File: config.mk
export PLATFORM = ihp-sg13g2
export DESIGN_NAME = id_stage
export DESIGN_NICKNAME = d
export VERILOG_FILES = /design/src/rtl/id_defs.sv /design/src/rtl/regfile_32x32.sv /design/src/rtl/id_stage.sv
export SDC_FILE = /design/constraint.sdc
export NUM_CORES = 2
export LEC_CHECK = 0
export BUFFER_PORTS_ARGS = -buffer_cell sg13g2_buf_2
export CAP_MARGIN = 40
export CORE_MARGIN = 25
export CORE_UTILIZATION = 25
export DETAILED_ROUTE_END_ITERATION = 7
export GPL_TIMING_DRIVEN = 0
export PLACE_DENSITY_LB_ADDON = 0.08
export REMOVE_ABC_BUFFERS = 1
export SYNTH_ARGS = -nofsm -noshare
export SYNTH_HDL_FRONTEND = slang
export SYNTH_HIERARCHICAL = 1
export SYNTH_SLANG_ARGS = --single-unit
File: constraint.sdc
create_clock -name Clk -period 3.25 [get_ports Clk]
set_input_delay 0.8125 -clock Clk [delete_from_list [all_inputs] [get_ports Clk]]
set_output_delay 0.8125 -clock Clk [all_outputs]
set_load 0.01 [all_outputs]
File: src/rtl/id_defs.sv
// Shared encodings and payload types for the instruction-decode stage.
package id_defs;

   localparam int unsigned DATA_W  = 32;
   localparam int unsigned REG_NUM = 32;
   localparam int unsigned REG_AW  = 5;
   localparam int unsigned ALU_W   = 3;
   localparam int unsigned OP_W    = 6;
   localparam int unsigned IMM_W   = 16;

   localparam logic [DATA_W-1:0] NOP_INST_DEF = 32'h0000_0000;

   localparam logic [OP_W-1:0] OP_RTYPE = 6'h00;
   localparam logic [OP_W-1:0] OP_LW    = 6'h23;
   localparam logic [OP_W-1:0] OP_SW    = 6'h2B;
   localparam logic [OP_W-1:0] OP_BEQ   = 6'h04;
   localparam logic [OP_W-1:0] OP_ADDI  = 6'h08;
   localparam logic [OP_W-1:0] OP_J     = 6'h02;

   localparam logic [OP_W-1:0] FN_ADD = 6'h20;
   localparam logic [OP_W-1:0] FN_SUB = 6'h22;
   localparam logic [OP_W-1:0] FN_AND = 6'h24;
   localparam logic [OP_W-1:0] FN_OR  = 6'h25;
   localparam logic [OP_W-1:0] FN_SLT = 6'h2A;

   localparam logic [ALU_W-1:0] ALU_ADD = 3'b010;
   localparam logic [ALU_W-1:0] ALU_SUB = 3'b110;
   localparam logic [ALU_W-1:0] ALU_AND = 3'b000;
   localparam logic [ALU_W-1:0] ALU_OR  = 3'b001;
   localparam logic [ALU_W-1:0] ALU_SLT = 3'b111;

   typedef struct packed {
      logic             jump;
      logic             branch;
      logic             reg_dst;
      logic             alu_src;
      logic             mem_read;
      logic             mem_write;
      logic             mem_to_reg;
      logic             reg_write;
      logic [ALU_W-1:0] alu_ctr;
   } ctrl_t;

   typedef struct packed {
      ctrl_t              ctrl;
      logic [DATA_W-1:0]  branch_target;
      logic [DATA_W-1:0]  jump_target;
      logic [DATA_W-1:0]  rs_data;
      logic [DATA_W-1:0]  rt_data;
      logic [DATA_W-1:0]  imm;
      logic [REG_AW-1:0]  rt;
      logic [REG_AW-1:0]  rd;
   } idex_t;

   function automatic logic [DATA_W-1:0] sext16(input logic [IMM_W-1:0] v);
      return {{(DATA_W-IMM_W){v[IMM_W-1]}}, v};
   endfunction

endpackage

File: src/rtl/regfile_32x32.sv
// 32x32 register file: two combinational read ports with write-first bypass,
// one synchronous write port, synchronous active-low clear; $0 reads as zero.
module regfile_32x32
   import id_defs::*;
(
   input  logic              clk,
   input  logic              rst_n,
   input  logic [REG_AW-1:0] ra1,
   input  logic [REG_AW-1:0] ra2,
   input  logic              we,
   input  logic [REG_AW-1:0] wa,
   input  logic [DATA_W-1:0] wd,
   output logic [DATA_W-1:0] rdata1_c,
   output logic [DATA_W-1:0] rdata2_c
);

   logic [DATA_W-1:0] regs [REG_NUM];

   always_ff @(posedge clk) begin
      if (!rst_n) begin
         for (int unsigned i = 0; i < REG_NUM; i++) begin
            regs[i] <= '0;
         end
      end else if (we && (wa != '0)) begin
         regs[wa] <= wd;
      end
   end

   // Same-cycle write-back is forwarded so decode never sees a stale value.
   always_comb begin
      rdata1_c = regs[ra1];
      if (ra1 == '0) begin
         rdata1_c = '0;
      end else if (we && (wa == ra1)) begin
         rdata1_c = wd;
      end
   end

   always_comb begin
      rdata2_c = regs[ra2];
      if (ra2 == '0) begin
         rdata2_c = '0;
      end else if (we && (wa == ra2)) begin
         rdata2_c = wd;
      end
   end

endmodule

File: src/rtl/id_stage.sv
// Instruction-decode stage: IF/ID register, control decode, register file,
// load-use hazard detection and registered ID/EX outputs.
module id_stage
   import id_defs::*;
#(
   parameter logic [DATA_W-1:0] NOP_INST = NOP_INST_DEF
) (
   input  logic              Clk,
   input  logic              Rst_n,
   input  logic [DATA_W-1:0] Inst,
   input  logic [DATA_W-1:0] PC,
   input  logic              Flush,
   output logic              Stall_out,
   input  logic              WB_RegWrite,
   input  logic [REG_AW-1:0] WB_WriteReg,
   input  logic [DATA_W-1:0] WB_WriteData,
   output logic              Jump,
   output logic              Branch,
   output logic [DATA_W-1:0] BranchTarget,
   output logic [DATA_W-1:0] JumpTarget,
   output logic [DATA_W-1:0] RsData,
   output logic [DATA_W-1:0] RtData,
   output logic [DATA_W-1:0] Imm,
   output logic [REG_AW-1:0] Rt,
   output logic [REG_AW-1:0] Rd,
   output logic              RegDst,
   output logic              ALUSrc,
   output logic              MemRead,
   output logic              MemWrite,
   output logic              MemtoReg,
   output logic              RegWrite,
   output logic [ALU_W-1:0]  ALUCtr
);

   logic [DATA_W-1:0] ifid_instr;
   logic [DATA_W-1:0] ifid_pc;
   idex_t             idex_q;
   idex_t             idex_d;
   ctrl_t             ctrl;

   logic [OP_W-1:0]   op;
   logic [OP_W-1:0]   funct;
   logic [REG_AW-1:0] rs;
   logic [REG_AW-1:0] rt;
   logic [REG_AW-1:0] rd;
   logic [DATA_W-1:0] pc4;
   logic [DATA_W-1:0] imm_ext;
   logic [DATA_W-1:0] rs_data;
   logic [DATA_W-1:0] rt_data;

   assign op      = ifid_instr[31:26];
   assign rs      = ifid_instr[25:21];
   assign rt      = ifid_instr[20:16];
   assign rd      = ifid_instr[15:11];
   assign funct   = ifid_instr[5:0];
   assign pc4     = ifid_pc + DATA_W'(4);
   assign imm_ext = sext16(ifid_instr[15:0]);

   regfile_32x32 u_regfile (
      .clk      (Clk),
      .rst_n    (Rst_n),
      .ra1      (rs),
      .ra2      (rt),
      .we       (WB_RegWrite),
      .wa       (WB_WriteReg),
      .wd       (WB_WriteData),
      .rdata1_c (rs_data),
      .rdata2_c (rt_data)
   );

   // Control decode; unknown opcodes fall through as a bubble.
   always_comb begin
      ctrl = '0;
      case (op)
         OP_RTYPE: begin
            ctrl.reg_dst   = 1'b1;
            ctrl.reg_write = 1'b1;
            case (funct)
               FN_ADD:  ctrl.alu_ctr = ALU_ADD;
               FN_SUB:  ctrl.alu_ctr = ALU_SUB;
               FN_AND:  ctrl.alu_ctr = ALU_AND;
               FN_OR:   ctrl.alu_ctr = ALU_OR;
               FN_SLT:  ctrl.alu_ctr = ALU_SLT;
               default: begin
                  ctrl.reg_write = 1'b0;
                  ctrl.alu_ctr   = '0;
               end
            endcase
         end
         OP_LW: begin
            ctrl.alu_src    = 1'b1;
            ctrl.mem_read   = 1'b1;
            ctrl.mem_to_reg = 1'b1;
            ctrl.reg_write  = 1'b1;
            ctrl.alu_ctr    = ALU_ADD;
         end
         OP_SW: begin
            ctrl.alu_src   = 1'b1;
            ctrl.mem_write = 1'b1;
            ctrl.alu_ctr   = ALU_ADD;
         end
         OP_BEQ: begin
            ctrl.branch  = 1'b1;
            ctrl.alu_ctr = ALU_SUB;
         end
         OP_ADDI: begin
            ctrl.alu_src   = 1'b1;
            ctrl.reg_write = 1'b1;
            ctrl.alu_ctr   = ALU_ADD;
         end
         OP_J: begin
            ctrl.jump = 1'b1;
         end
         default: ;
      endcase
   end

   always_comb begin
      idex_d               = '0;
      idex_d.ctrl          = ctrl;
      idex_d.branch_target = pc4 + {imm_ext[DATA_W-3:0], 2'b00};
      idex_d.jump_target   = {pc4[31:28], ifid_instr[25:0], 2'b00};
      idex_d.rs_data       = rs_data;
      idex_d.rt_data       = rt_data;
      idex_d.imm           = imm_ext;
      idex_d.rt            = rt;
      idex_d.rd            = rd;
   end

   // Load-use: the load in ID/EX targets a register the IF/ID instruction reads.
   assign Stall_out = idex_q.ctrl.mem_read && (idex_q.rt != '0) &&
                      ((idex_q.rt == rs) || (idex_q.rt == rt));

   always_ff @(posedge Clk) begin
      if (!Rst_n || Flush) begin
         ifid_instr <= NOP_INST;
         ifid_pc    <= '0;
         idex_q     <= '0;
      end else if (Stall_out) begin
         idex_q <= '0;
      end else begin
         ifid_instr <= Inst;
         ifid_pc    <= PC;
         idex_q     <= idex_d;
      end
   end

   assign Jump         = idex_q.ctrl.jump;
   assign Branch       = idex_q.ctrl.branch;
   assign RegDst       = idex_q.ctrl.reg_dst;
   assign ALUSrc       = idex_q.ctrl.alu_src;
   assign MemRead      = idex_q.ctrl.mem_read;
   assign MemWrite     = idex_q.ctrl.mem_write;
   assign MemtoReg     = idex_q.ctrl.mem_to_reg;
   assign RegWrite     = idex_q.ctrl.reg_write;
   assign ALUCtr       = idex_q.ctrl.alu_ctr;
   assign BranchTarget = idex_q.branch_target;
   assign JumpTarget   = idex_q.jump_target;
   assign RsData       = idex_q.rs_data;
   assign RtData       = idex_q.rt_data;
   assign Imm          = idex_q.imm;
   assign Rt           = idex_q.rt;
   assign Rd           = idex_q.rd;

endmodule
==> flow_summary.yaml <==
routing:
  via_count: 58466
  dr_wl_metal4_mm: 13.6
  postRouteWirelength_mm: 476
  wl_metal3_mm: 233
  dr.pass1.iters: 5
  vias_per_cell: 6.45
  ant_nets: 0
  drc: 0
  post_drt_wl_per_cell_um: 52.5
  metal2_length_mm: 227
  drt_iter0_markers: 3741
pwr:
  irDropWorstVdd_mv: 4.72
  p_leak_nw: 23600
  p_per_area_mw_per_mm2: 254
logic_synthesis:
  synth_commonest_cells: "nand2_1 (2004), dfrbpq_1 (1192), o21ai_1 (1124), mux4_1 (414), buf_8 (273)"
  synth_top_area_share_pct: 45.2
  yosysTopAreaCell: "dfrbpq_1"
  synthSimpleGateAreaFrac_pct: 17.0
  synth.area.mux_share_pct: 15.8
  synth_xor_xnor_area_share_pct: 0.843
  synth_comb_area_leader: "simple AND/OR/NAND/NOR gates"
  ys_types: 40
  synth_most_common_cell: "nand2_1"
  synth_warnings: 4
  ys_seq_area_share_pct: 45.2
  ys_ff_latch: 1192
  synth_compound_area_share_pct: 10.9
  synthTopCellsByArea: "dfrbpq_1 (45%), mux4_1 (12%), nand2_1 (11%)"
  synth_area_mm2: 0.129
  synthCells: 7126
  synthFlopType: "dfrbpq_1"
  syn_area_per_cell_um2: 18.1
run:
  cap_violations: 0
sta:
  drv_fanout: 3
  fin_crit_sh_pct: 99.7
  setup-violations-final: 0
  hold_viol: 0
  period_needed_ns: 3.24
  max_slew.worst_pin.slew_ns: 0.807
  maxSlewViolCount: 0
  relSlewSlack_pct: 67.8
  clock_skew_ns: 0.0161
  whs_ns: 0.269
  fmax_ghz: 0.309
clock_network:
  cts_buffers: 198
  clk_pin_slew_ns: 0.03
  clkLatencyLatePin_ns: 0.46
  cts_root_buffer: "buf_16"
  cts_max_path_buffers: 4
  cts.sinks: 1192
  hold_buffers: 0
  cts_tree: "built"
  h-tree-depth: 5
cells_and_area:
  drive_above_1_share_pct: 8.19
  final_core_util_pct: 28.4
  nFillCells: 34449
  final_nets: 9145
  syn2layout_area_growth_pct: 13.0
global_routing:
  grt_pass1_vias: 58813
  grt_max_degree: 20
  overflow: 0
  grt_pass1_wl_mm: 625
  grt_usage_pct: 10.1
  antenna_found_initial: 33
min_path:
  min_path_type: "reg -> reg"
critical_path:
  worstPathCellList: "buf_4, buf_2, buf_1, buf_1, nand2_2, nor2_2, nand3_1, nor2_2, buf_2, buf_1, buf_1, nand2_1, o21ai_1"
  slowest_stage: "nor2_2"
  cp_common_cell: "buf_1"
  path_buf_inv: 7
  max_stage_delay_ns: 0.38
  crit_family: "buffers and inverters"
  cp-end-kind: "register"
  critPathRequiredTime_ns: 3.58
  cp_max_fo: 8
  worstSetupStartpointType: "primary input"
  cp.arrival_ns: 3.57
  path_class: "in -> reg"
run_status:
  outcome: "finished with violations"
  violations: "fanout limit"
floorplanning:
  n_tap_cell: 0
  pin_count: 287
  dieHeight_um: 769
  die_width_um: 769
  num_rows: 189
  start_util_pct: 25.2
  core_area_mm2: 0.513
  dieArea_mm2: 0.591
placed_design:
  globalplace.congestion: 0.503
  io_buffer_count: 284
  dp_hpwl_mm: 369
worst paths after layout:
| path | cells past startpoint | endpoint | from | slack [ns] |
|---|---|---|---|---|
| worst max-delay path | 13 | u_regfile/regs[3][13] | Rst_n | 0.01 |
| worst max register to register | 10 | RtData[29] | ifid_instr[20] | 0.21 |
| worst min-delay path | 1 | BranchTarget[0] | ifid_pc[0] | 0.27 |
| worst min register to register | 1 | BranchTarget[0] | ifid_pc[0] | 0.27 |
cell usage in the layout (no fill, tap or decap), types with 20 or more instances in the layout:
cell type / netlist / routed
a21o_1: 20 / 20
a21oi_1: 88 / 86
a221oi_1: 111 / 111
a22oi_1: 112 / 112
and2_1: 182 / 179
buf_1: 269 / 901
buf_16: 24 / 210
buf_2: 152 / 422
buf_4: 127 / 31
dfrbpq_1: 1192 / 1185
inv_1: 83 / 83
mux2_1: 254 / 254
mux4_1: 414 / 414
nand2_1: 2004 / 2002
nand2b_1: 56 / 55
nand3_1: 182 / 182
nand4_1: 24 / 24
nor2_1: 127 / 124
nor2b_1: 55 / 46
nor3_1: 43 / 43
nor4_1: 22 / 22
o21ai_1: 1124 / 1124
or2_1: 23 / 22
tiehi: 2 / 1192
xnor2_1: 53 / 53
xor2_1: 22 / 22
timing repair:
action,CTS,global route
pin swaps,9,1
gates resized for setup,167,49
setup buffers,24,5
setup endpoints to repair,796,284
power breakdown:
| part | internal [W] | total [W] | switching [W] |
|---|---|---|---|
| clock network | 0.00937 | 0.0147 | 0.00529 |
| registers | 0.0201 | 0.0201 | 0.0000829 |
| logic | 0.000844 | 0.00227 | 0.00142 |
| total | 0.0303 | 0.0371 | 0.00680 |
per-layer routing:
metal,global-route usage [%],up-vias,part of all wire [%]
Metal3,18.0,1394,49
Metal4,0.234,45,2.9
Metal5,0.131,-,0.48
Metal1,-,28674,-
Metal2,22.3,28353,48
cell type report:
cell class	instances	area, um2	area share, %
multi-input combinational	5000	57600	39.5
sequential	1192	58400	40.0
clock buffer	209	9480	6.50
inverter	86	474	0.325
antenna	14	76.2	0.0522
timing repair buffer	1368	11200	7.65
tie	1194	8670	5.94
state kept, by name, summed over array words and instances (netlist names), 3 cells and up:
register and flops:
ALUCtr 3, BranchTarget 32, JumpTarget 30, RsData 32
RtData 32, ifid_instr 32, ifid_pc 32, u_regfile/regs 992
stage by stage:
step | setup WS, ns | cell area, um2 | setup TNS [ns] | instances | power, W
floorplan | -7.63 | 125000 | -1325.92 | 7472 | 0.0221
global placement | -17.79 | 128000 | - | 7756 | 0.0238
detailed placement | -2.27 | 136000 | -962.66 | 8821 | 0.0225
CTS | -0.126 | 146000 | -0.967 | 9043 | 0.0372
global route | -0.0707 | 146000 | -0.263 | 9051 | 0.0380
finish | 0.0112 | 146000 | 0 | 9063 | 0.0371
kinds of logic after synthesis:
kind of cell / after synthesis
AO/OA/AOI/OAI: 1459
XOR/XNOR: 75
multiplexers: 668
flip-flops: 1192
other: 3
AND/OR/NAND/NOR: 2798
buffers and inverters: 931
No activity file was read; power rests on OpenSTA's default activity.
